<file path="src/rtl/hlsm_param_loop.sv">
// Iterative subtract/add loop controller: runs cnt iterations of
// "if a > d then a -= d else d += k" and reports W = a + d with an overflow flag.
module hlsm_param_loop #(
  parameter int DATAW  = 32,
  parameter int CNTW   = 8,
  parameter bit SIGNED = 1'b0
) (
  input  logic             Clk,
  input  logic             Rst,
  input  logic             Start,
  input  logic [DATAW-1:0] x0,
  input  logic [DATAW-1:0] y0,
  input  logic [DATAW-1:0] k,
  input  logic [CNTW-1:0]  cnt,
  output logic             Done,
  output logic             Busy,
  output logic [DATAW-1:0] W,
  output logic             Ovf
);

  typedef enum logic [3:0] {
    ST_WAIT,
    ST_LOAD,
    ST_CHK,
    ST_CMP,
    ST_SUB,
    ST_ADD,
    ST_INC,
    ST_OUT,
    ST_FINAL
  } state_t;

  state_t state, state_n;

  logic [DATAW-1:0] a, d, kr;
  logic [CNTW-1:0]  cr, i;

  logic [DATAW-1:0] sub_res, add_res, out_res;
  logic             add_c, out_c, sub_b;
  logic             sub_v, add_v, out_v;
  logic             ovf_sub, ovf_add, ovf_out;
  logic             a_gt_d;
  logic [CNTW-1:0]  i_inc;
  logic             last_iter;

  // Arithmetic with carry/borrow for unsigned mode and sign-overflow for signed mode.
  assign {add_c, add_res} = {1'b0, d} + {1'b0, kr};
  assign {out_c, out_res} = {1'b0, a} + {1'b0, d};
  assign sub_res          = a - d;
  assign sub_b            = (a < d);

  assign sub_v = (a[DATAW-1] != d[DATAW-1])  && (sub_res[DATAW-1] != a[DATAW-1]);
  assign add_v = (d[DATAW-1] == kr[DATAW-1]) && (add_res[DATAW-1] != d[DATAW-1]);
  assign out_v = (a[DATAW-1] == d[DATAW-1])  && (out_res[DATAW-1] != a[DATAW-1]);

  assign ovf_sub = SIGNED ? sub_v : sub_b;
  assign ovf_add = SIGNED ? add_v : add_c;
  assign ovf_out = SIGNED ? out_v : out_c;

  assign a_gt_d = SIGNED ? ($signed(a) > $signed(d)) : (a > d);

  // i only increments while i < cr, so i_inc never wraps even for cr = 2^CNTW-1.
  assign i_inc     = i + CNTW'(1);
  assign last_iter = (i_inc == cr);

  assign Busy = (state != ST_WAIT);

  always_ff @(posedge Clk) begin
    if (Rst) state <= ST_WAIT;
    else     state <= state_n;
  end

  // NOTE: every signal written in always_comb gets a default first so no latch is inferred.
  always_comb begin
    state_n = state;
    case (state)
      ST_WAIT:  if (Start) state_n = ST_LOAD;
      ST_LOAD:  state_n = ST_CHK;
      ST_CHK:   state_n = (i == cr) ? ST_OUT : ST_CMP;
      ST_CMP:   state_n = a_gt_d ? ST_SUB : ST_ADD;
      ST_SUB:   state_n = ST_INC;
      ST_ADD:   state_n = ST_INC;
      // INC resolves the loop check itself so an iteration costs three cycles;
      // CHK is only traversed once, right after LOAD.
      ST_INC:   state_n = last_iter ? ST_OUT : ST_CMP;
      ST_OUT:   state_n = ST_FINAL;
      ST_FINAL: state_n = ST_WAIT;
      default:  state_n = ST_WAIT;
    endcase
  end

  // NOTE: registers use <= so every update in a cycle sees the pre-edge values.
  always_ff @(posedge Clk) begin
    if (Rst) begin
      a    <= '0;
      d    <= '0;
      kr   <= '0;
      cr   <= '0;
      i    <= '0;
      W    <= '0;
      Ovf  <= 1'b0;
      Done <= 1'b0;
    end else begin
      case (state)
        ST_WAIT:  Done <= 1'b0;
        ST_LOAD: begin
          a   <= x0;
          d   <= y0;
          kr  <= k;
          cr  <= cnt;
          i   <= '0;
          Ovf <= 1'b0;
        end
        ST_SUB: begin
          a   <= sub_res;
          Ovf <= Ovf | ovf_sub;
        end
        ST_ADD: begin
          d   <= add_res;
          Ovf <= Ovf | ovf_add;
        end
        ST_INC:   i <= i_inc;
        ST_OUT: begin
          W   <= out_res;
          Ovf <= Ovf | ovf_out;
        end
        ST_FINAL: Done <= 1'b1;
        default: ;
      endcase
    end
  end

endmodule
</file>
<file path="config.mk">
export PLATFORM = asap7
export DESIGN_NAME = hlsm_param_loop
export DESIGN_NICKNAME = d
export VERILOG_FILES = /design/src/rtl/hlsm_param_loop.sv
export SDC_FILE = /design/constraint.sdc
export NUM_CORES = 1
export LEC_CHECK = 0
export ABC_AREA = 1
export BUFFER_PORTS_ARGS = -buffer_cell BUFx4_ASAP7_75t_R
export CAP_MARGIN = 25
export CORE_ASPECT_RATIO = 0.75
export CORE_MARGIN = 1.5
export CORE_UTILIZATION = 45
export CORNER = BC
export CTS_CLUSTER_SIZE = 10
export DETAILED_ROUTE_END_ITERATION = 16
export PLACE_DENSITY_LB_ADDON = 0.1
export SYNTH_ARGS = -nofsm -noshare
export SYNTH_HDL_FRONTEND = slang
export SYNTH_SLANG_ARGS = --single-unit
</file>
<file path="constraint.sdc">
# times in ps, capacitances in fF
create_clock -name Clk -period 470 [get_ports Clk]
set_input_delay 47 -clock Clk [delete_from_list [all_inputs] [get_ports Clk]]
set_output_delay 47 -clock Clk [all_outputs]
set_load 3 [all_outputs]
</file>
==> flow_metrics.py, run 1 <==
metrics = {
    "status": {
        "outcome": "finished, final reports clean",
    },
    "setup_path": {
        "start_kind": "register",
        "slowest_stage": "INVx1",
        "crit_chain": "NOR2x1 > AND3x1 > BUFx3 > INVx1 > OA21x2 > AO21x1 > AND2x2",
        "worstSetupPathType": "reg2reg",
        "critPathMaxFanout": 38,
        "cp-end-kind": "register",
        "critical_path_arrival_ps": 392,
        "cp_slowest_stage_delay_ps": 83,
        "cp.required_ps": 526,
    },
    "global_routing": {
        "grt_pass1_vias": 13914,
        "track_usage_pct": 10.4,
        "grt_start_max_net_pins": 60,
        "grt_overflow": 0,
        "grt_pass1_wl_um": 7660,
    },
    "layout": {
        "drive_gt1_share_pct": 34.9,
        "diodes": 0,
        "area.growth.synth_to_final_pct": 10.8,
        "nNetsFinal": 2022,
    },
    "sta": {
        "maxSlewHeadroom_pct": 40.1,
        "setup_viol": 0,
        "layout_worst_path_cycle_share_pct": 71.6,
        "timing.final.max_slew_violations": 0,
        "hold_viol_final": 0,
        "fmax_mhz": 2970,
        "finalSetupTns_ps": 0,
        "tightest_slew_ps": 192,
        "min_period_ps": 336,
        "fin_skew_ps": 5.28,
        "rsz0062_at_grt": "no",
    },
    "clock_network": {
        "cts_setup_buffers": 0,
        "cts.clk_slew.worst_paths_ps": 13,
        "clk_latency_ps": 63,
        "clock_sinks": 150,
        "cts_tree": "done",
        "cts-root-buf": "BUFx8",
        "cts_buffer_depth": 2,
        "hold_buffers": 0,
        "htree_levels": 4,
        "cts-buffers-inserted": 17,
        "cts_resized": 0,
    },
    "synth": {
        "synth_top_area_share_pct": 21.6,
        "synth-async-reset-ratio_pct": 0,
        "ys_seq_elements": 150,
        "synth_common_cells": "269 x INVx1, 191 x NOR2x1, 179 x OA21x2",
        "synth-seq-area-share_pct": 21.6,
        "synth_warnings": 1,
        "synth.area.top_cells": "DFFHQNx1 22%, AOI21x1 9.1%, OA21x2 9.0%",
        "synth_area_um2": 202,
        "synth_nets": 1919,
        "synth_most_common_cell": "INVx1",
        "avgSynthCellArea_um2": 0.112,
        "syn_inst": 1809,
        "ys.flop_type": "DFFHQNx1",
        "synth.distinct_cells": 40,
        "yosys.area.top_type": "DFFHQNx1",
    },
    "route": {
        "num_vias": 15538,
        "dr.pass1.iters": 3,
        "routed_wl_um": 5110,
        "final_antenna_net_count": 0,
        "drt_iter0_markers": 216,
        "routedWlPerCell_um": 2.48,
        "routed_via_density": 7.55,
        "drc": 0,
    },
    "floorplan": {
        "io_pins": 142,
        "core_um2": 443,
        "die_w_um": 27.5,
        "rows": 67,
        "initial_core_util_pct": 45.7,
        "dieHeight_um": 21.4,
        "die-area_um2": 587,
    },
    "placement": {
        "dpl.hpwl_um": 4190,
        "io_buffers": 141,
        "place_congestion": 0.580,
    },
    "pwr": {
        "power_mw": 4.98,
        "irDropWorstVdd_v": 0.00589,
        "powerDensity_mw_per_mm2": 22200,
        "leakagePower_nw": 158,
    },
    "hold_path": {
        "hp-class": "in2reg",
    },
    "job": {
        "max_cap_violations": 0,
    },
}
==> per-stage QoR <==
stage               utilization, %  cell area [um2]  std cells  hold WS (ps)  setup slack, ps
floorplan                        -              202       1809          35.1              194
global placement              48.8              216       2027          36.4              139
detailed placement            48.8              216       2027          37.0              136
CTS                           50.6              224       2058         0.186              134
global route                  50.6              224       2058         0.708              119
finish                        50.6              224       2058          3.49              134
==> routing by layer <==
layer / up-vias / wire length [um] / share of wire (%) / GRT usage, %
M5: 0 / 123 / 2.4 / 1.86
M2: 8523 / 2250 / 44 / 26.3
M3: 790 / 2290 / 45 / 19.5
M7: - / 0 / 0 / 0
M1: 6106 / - / - / -
M6: 0 / 0 / 0 / 0
M4: 119 / 437 / 8.6 / 2.96
==> state kept, by name, indices dropped and copies added (netlist names) <==
signal,count
i,8
cr,8
Done,1
a,32
state,4
kr,32
d,32
W,32
Ovf,1
==> worst paths after layout <==
check / from / end / slack [ps] / depth (start not counted)
min: cnt[6] / cr[6] / 3 / 2
min reg2reg: W[1] / W[1] / 37 / 1
max reg2reg: state[2] / a[8] / 134 / 7
max: state[2] / a[8] / 134 / 7
==> cells by family (layout without fill, tap and decap cells) <==
family | Yosys count | count (layout) | share of synthesized area [%]
compound gates | 669 | 669 | 35.7
xor+xnor | 126 | 126 | 10.0
fa+ha+maj | 24 | 24 | 1.67
buf+inv | 340 | 455 | 8.57
flops | 150 | 150 | 21.6
simple gates | 500 | 500 | 22.4
==> power breakdown <==
group | switching [mW] | total [mW] | leakage (nW) | internal [mW]
logic | 1.88 | 3.36 | 126 | 1.48
registers | 0.197 | 0.918 | 24.6 | 0.721
clock network | 0.239 | 0.704 | 7.91 | 0.465
==> area by class of cell <==
cell class,instances,area (um2)
Fill cell,2429,218
Multi-Input combinational cell,1319,141
Sequential cell,150,43.7
Timing Repair Buffer,151,15.3
Inverter,273,12.0
Clock buffer,25,7.48
Tap cell,134,3.91
Clock inverter,6,0.539
==> cell usage in the layout (no fill, tap or decap), types with 18 or more instances in the layout <==
cell type and instances:
NOR2x1 191, DFFHQNx1 150, XNOR2x2 38, AND3x1 20, OA21x2 179, INVx1 267
XOR2x2 85, AO21x1 157, OAI21x1 116, AOI21x1 157, BUFx4 141, AO22x1 18
MAJx2 21, NAND2x1 117, AND2x2 128
==> worst max-delay path: cells and delay by family, from the launching register on <==
family	cells	cell delay [ps]
buffers and inverters	2	127
AND/OR/NAND/NOR	3	71
flip-flops	1	69
AO/OA/AOI/OAI	2	54
No activity file was read; power rests on OpenSTA's default activity.
==> run 2: changes to the inputs <==
Settings changed: ABC_AREA 1 to 0.
Clock period 470 ps to 285 ps, I/O delays scaled along.
==> run 2 against run 1 <==
Effect of this change:
- the flow now finishes with violations (negative setup slack)
- critical path depth is 8 higher
- register-to-register slack worse by 150 ps
- critical path type unchanged
- count of clock-buffer cells in the layout is 4 lower
- global-route usage hardly changed
- fmax is 10% higher
- design area is 0.83% higher
- sequential cell count stayed put
- clock power is 53% higher
- routed wire length is 6.2% lower
- non-clock buffer count is 259 higher
==> flow_metrics.py, run 2 <==
metrics = {
    "layout": {
        "drive_gt1_share_pct": 59.9,
        "diodes": 0,
        "multi_input_area_um2": 127,
        "n_fill_cell": 2149,
        "seqCellArea_um2": 43.8,
        "postLayoutCoreUtil_pct": 55.9,
        "final_area_um2": 226,
        "nNetsFinal": 1945,
        "area.growth.synth_to_final_pct": 22.2,
        "final_cell_mix": "174 x BUFx3, 146 x DFFHQNx1, 141 x BUFx4",
        "final_common_cell": "BUFx3",
    },
    "pwr": {
        "powerDensity_mw_per_mm2": 37900,
        "leakagePower_nw": 176,
        "power_mw": 8.56,
        "irDropWorstVdd_v": 0.0107,
    },
    "setup_path": {
        "cp-end-kind": "register",
        "worstSetupPathType": "reg2reg",
        "start_kind": "register",
        "r2r_cells": 15,
        "critPathMaxFanout": 6,
        "critical_path_arrival_ps": 362,
        "cp.required_ps": 341,
    },
    "synth": {
        "ys_seq_elements": 150,
        "synth.area.top_cells": "DFFHQNx1 24%, XNOR2x2 8.9%, OA211x2 6.9%",
        "syn_inst": 1519,
        "synth.distinct_cells": 48,
        "synth-seq-area-share_pct": 23.7,
        "ys.flop_type": "DFFHQNx1",
        "synth_warnings": 1,
        "synth_nets": 1629,
        "synth_area_um2": 185,
        "avgSynthCellArea_um2": 0.122,
        "synth_common_cells": "150 x DFFHQNx1, 134 x INVx1, 109 x OA211x2",
        "yosys.area.top_type": "DFFHQNx1",
        "synth_most_common_cell": "DFFHQNx1",
        "synth_top_area_share_pct": 23.7,
        "synth-async-reset-ratio_pct": 0,
    },
    "floorplan": {
        "dieHeight_um": 20.6,
        "initial_core_util_pct": 45.7,
        "die-area_um2": 543,
        "core_um2": 404,
        "die_w_um": 26.4,
        "io_pins": 142,
        "rows": 64,
    },
    "route": {
        "routedWlPerCell_um": 2.42,
        "dr.pass1.iters": 4,
        "routed_via_density": 7.55,
        "routed_wl_um": 4790,
        "num_vias": 14918,
        "drt_iter0_markers": 339,
        "final_antenna_net_count": 0,
        "drc": 0,
    },
    "global_routing": {
        "grt_start_max_net_pins": 48,
        "grt_pass1_vias": 13115,
        "grt_overflow": 0,
        "grt_pass1_wl_um": 7190,
        "track_usage_pct": 10.5,
    },
    "sta": {
        "tightest_slew_ps": 107,
        "min_period_ps": 306,
        "layout_worst_path_cycle_share_pct": 107,
        "rsz0062_at_grt": "yes",
        "timing.final.max_slew_violations": 0,
        "setup_ws_ps": -20.6,
        "setup_viol": 31,
        "maxSlewHeadroom_pct": 66.5,
        "hold_viol_final": 0,
        "fin_skew_ps": 5.59,
        "finalSetupTns_ps": -271,
        "fmax_mhz": 3270,
    },
    "placement": {
        "io_buffers": 141,
        "place_area_um2": 210,
        "pre_cts_slack_ps": -30.6,
        "dpl.hpwl_um": 3780,
        "place_congestion": 0.605,
    },
    "clock_network": {
        "clock_sinks": 150,
        "cts-buffers-inserted": 17,
        "htree_levels": 4,
        "cts_buffer_depth": 2,
        "cts.clk_slew.worst_paths_ps": 11,
        "clk_latency_ps": 62,
        "cts_tree": "done",
        "cts-root-buf": "BUFx8",
    },
    "hold_path": {
        "hold_depth": 3,
        "hp-class": "in2reg",
    },
    "job": {
        "max_cap_violations": 0,
    },
    "status": {
        "violations": "negative setup slack",
        "outcome": "complete, but fails checks",
    },
}
-- run 2: cell families after synthesis --
group / synth area share (%)
AOI/OAI and AO/OA: 26.4
and+or+nand+nor: 20.7
buffers and inverters: 7.91
xor gates and xnor gates: 14.4
DFF: 23.7
adders and majority gates: 6.93
-- run 2: critical path: stages (launching register included) --
cell and delay [ps]:
DFFHQNx1 38, BUFx6f 17, INVx4 6, NAND2x2 10, FAx1 18, INVx1 10, MAJx2 18, MAJx2 18
AO21x2 18, AND4x1 24, NOR3x1 14, OAI21x1 17, XNOR2x2 29, OA211x2 22, AO21x1 16, OA211x2 25
-- run 2: layout make-up --
type	count	area share, %
Tap cell	128	1.65
Clock inverter	11	0.465
Multi-Input combinational cell	1118	56.2
Clock buffer	21	2.80
Sequential cell	150	19.4
Timing Repair Buffer	410	16.8
Inverter	138	2.73
-- run 2: report_power, final --
group | switching, mW | internal, mW | total [mW]
sequential | 0.323 | 1.23 | 1.55
combinational | 2.59 | 3.34 | 5.93
clock | 0.411 | 0.665 | 1.08
total | 3.33 | 5.23 | 8.56
-- run 2: final timing paths --
| check | slack, ps | end | startpoint |
|---|---|---|---|
| worst max-delay path | -21 | a[24] | d[0] |
| worst min-delay path | 4 | cr[0] | cnt[0] |
| worst max register to register | -21 | a[24] | d[0] |
| worst min register to register | 44 | W[30] | W[30] |
-- run 2: layer usage --
layer	global-route usage (%)	routed length (um)
M7	0	0
M3	16.7	1900
M2	28.8	2200
M4	3.60	548
M5	2.48	137
M6	0	0
-- run 2: metrics by stage --
stage	cells	hold WS (ps)
finish	1976	4.20
floorplan	1519	31.0
CTS	1966	0.334
global placement	1847	44.0
global route	1976	0.416
detailed placement	1847	43.6
-- run 2: repair_timing --
action,in CTS,in global routing
endpoints found under the setup margin,39,44
setup buffers,11,11
hold endpoints to repair,54,0
gates cloned,1,0
pin swaps,32,45
hold buffers,75,0
gates resized for setup,13,7
==> run 3: changes to the inputs <==
Settings changed: BUFFER_PORTS_ARGS -buffer_cell BUFx4_ASAP7_75t_R to default, CTS_BUF_LIST from default to BUFx8_ASAP7_75t_R, DONT_BUFFER_PORTS from default to 1.
==> run 3 against run 2 <==
Effect of this change:
- the run still ends with negative setup slack unresolved
- non-clock buffer count shrank 35
- hold slack lost 0.73 ps
- first-iteration DRC count shrank 8.3%
- sequential power is essentially flat
- total power shrank 4.4%
- clock power shrank 38%
- via count shrank 1.3%
- critical path depth is the same
- largest cell class unchanged
- highest routed layer unchanged
==> flow_metrics.py, run 3 (synthesized netlist as in run 2, its figures left out) <==
metrics = {
    "sta": {
        "timing.final.max_slew_violations": 0,
        "hold_viol_final": 0,
        "setup_ws_ps": -16.2,
        "maxSlewHeadroom_pct": 64.9,
        "rsz0062_at_grt": "yes",
        "finalSetupTns_ps": -265,
        "setup_viol": 36,
        "min_period_ps": 301,
        "fin_skew_ps": 4.18,
        "fmax_mhz": 3320,
        "tightest_slew_ps": 112,
        "holdWs_ps": 3.48,
        "layout_worst_path_cycle_share_pct": 106,
    },
    "floorplan": {
        "dieHeight_um": 20.6,
        "rows": 64,
        "initial_core_util_pct": 45.7,
        "die-area_um2": 543,
        "io_pins": 142,
        "core_um2": 404,
        "die_w_um": 26.4,
    },
    "clock_network": {
        "htree_levels": 4,
        "clock_sinks": 150,
        "clk_latency_ps": 52,
        "cts.clk_slew.worst_paths_ps": 14,
        "cts-root-buf": "BUFx8",
        "cts_buffer_depth": 2,
        "cts-buffers-inserted": 17,
        "cts_tree": "done",
    },
    "pwr": {
        "switching_share_pct": 40.0,
        "powerDensity_mw_per_mm2": 37800,
        "switching_power_mw": 3.28,
        "power_frac_comb_pct": 73.0,
        "seqPwrFrac_pct": 18.8,
        "power_mw": 8.18,
        "irDropWorstVdd_v": 0.00974,
        "power_frac_clock_pct": 8.2,
        "leakagePower_nw": 167,
        "p_int_mw": 4.91,
    },
    "global_routing": {
        "grt_overflow": 0,
        "grt_pass1_wl_um": 7200,
        "track_usage_pct": 10.6,
        "grt_start_max_net_pins": 45,
        "grt_pass1_vias": 12965,
    },
    "route": {
        "drc": 0,
        "drt_iter0_markers": 311,
        "routedWlPerCell_um": 2.49,
        "routed_via_density": 7.59,
        "routed_wl_um": 4830,
        "final_antenna_net_count": 0,
        "dr.pass1.iters": 5,
        "num_vias": 14724,
    },
    "status": {
        "outcome": "complete, but fails checks",
        "violations": "negative setup slack",
    },
    "hold_path": {
        "hp-class": "in2reg",
        "hold_depth": 3,
    },
    "placement": {
        "dpl.hpwl_um": 3770,
        "place_congestion": 0.584,
        "place_area_um2": 197,
        "placed_cells": 1718,
        "io_buffers": 0,
        "pre_cts_slack_ps": -31.6,
    },
    "setup_path": {
        "cp_slowest_stage_delay_ps": 39,
        "cp.required_ps": 335,
        "cp.depth": 15,
        "crit_buf_inv": 3,
        "critical_path_arrival_ps": 351,
        "slowest_stage": "DFFHQNx1",
        "r2r_cells": 15,
        "cp_top_family": "compound AO/OA/AOI/OAI gates",
        "cp-end-kind": "register",
        "crit_chain": "BUFx6f > INVx4 > NAND2x2 > FAx1 > INVx1 > MAJx2 > MAJx2 > AO21x2 > AND4x1 > NOR3x1 > OAI21x1 > XNOR2x2 > OA211x2 > AO21x1 > OA211x2",
        "start_kind": "register",
        "critPathMaxFanout": 6,
        "worstSetupPathType": "reg2reg",
    },
    "layout": {
        "fin_cells": 1940,
        "area.growth.synth_to_final_pct": 17.0,
        "diodes": 0,
        "drive_gt1_share_pct": 59.1,
        "final_area_um2": 216,
        "postLayoutCoreUtil_pct": 53.5,
        "nNetsFinal": 1910,
        "final_common_cell": "BUFx3",
        "final_cell_mix": "188 x BUFx3, 168 x BUFx2, 146 x DFFHQNx1",
    },
    "job": {
        "max_cap_violations": 0,
    },
}
-- run 3: changes by cell type in the layout (fill, tap and decap cells not counted), moves of 3 or more --
cell | before | now
BUFx16f | 16 | 0
BUFx8 | 1 | 18
BUFx2 | 76 | 168
INVx6 | 3 | 6
BUFx6f | 19 | 16
BUFx4 | 141 | 0
BUFx3 | 174 | 188
-- run 3: worst paths after layout --
kind	start	end	slack, ps
setup / recovery	d[0]	a[24]	-16
hold / removal	y0[10]	d[10]	3
setup reg to reg	d[0]	a[24]	-16
hold reg to reg	W[30]	W[30]	54
-- run 3: final cells by class --
| class | instances | area, um2 |
|---|---|---|
| fill | 2205 | 188 |
| timing repair buffer | 375 | 31.4 |
| clock inverter | 13 | 1.25 |
| multi-input combinational | 1118 | 127 |
| inverter | 138 | 6.20 |
| clock buffer | 18 | 3.15 |
| tap | 128 | 3.73 |
| sequential | 150 | 43.8 |
-- run 3: power groups by stage --
stage	Clock, mW	Sequential [mW]	Combinational (mW)
floorplan	0	1.46	4.73
global placement	0	1.56	5.65
detailed placement	0	1.56	5.67
CTS	0.676	1.53	5.90
global route	0.701	1.55	6.19
finish	0.672	1.54	5.97
-- run 3: per-layer routing --
metal,part of all wire (%),vias up,routed length (um),track usage (%)
M7,0,-,0,0
M6,0,0,0,0
M5,2.9,0,138,2.31
M4,11,119,528,4.03
M3,39,782,1890,17.1
M2,47,8067,2270,28.6
M1,-,5756,-,-
-- run 3: repair_timing --
item                                    4_1_cts  5_1_grt
resized for setup                            13        5
endpoints found under the setup margin       38       45
pin swaps                                    48       54
hold buffers                                164        4
cloned                                        0        0
setup buffers                                15       10
hold endpoints to repair                     96        4
-- run 3: worst register-to-register path: cells and delay by family (launching register included) --
kind,cells,stage delay (ps)
compound gates,5,98
xor+xnor,1,28
fa+ha+maj,3,52
buf+inv,3,35
flops,1,39
simple gates,3,49
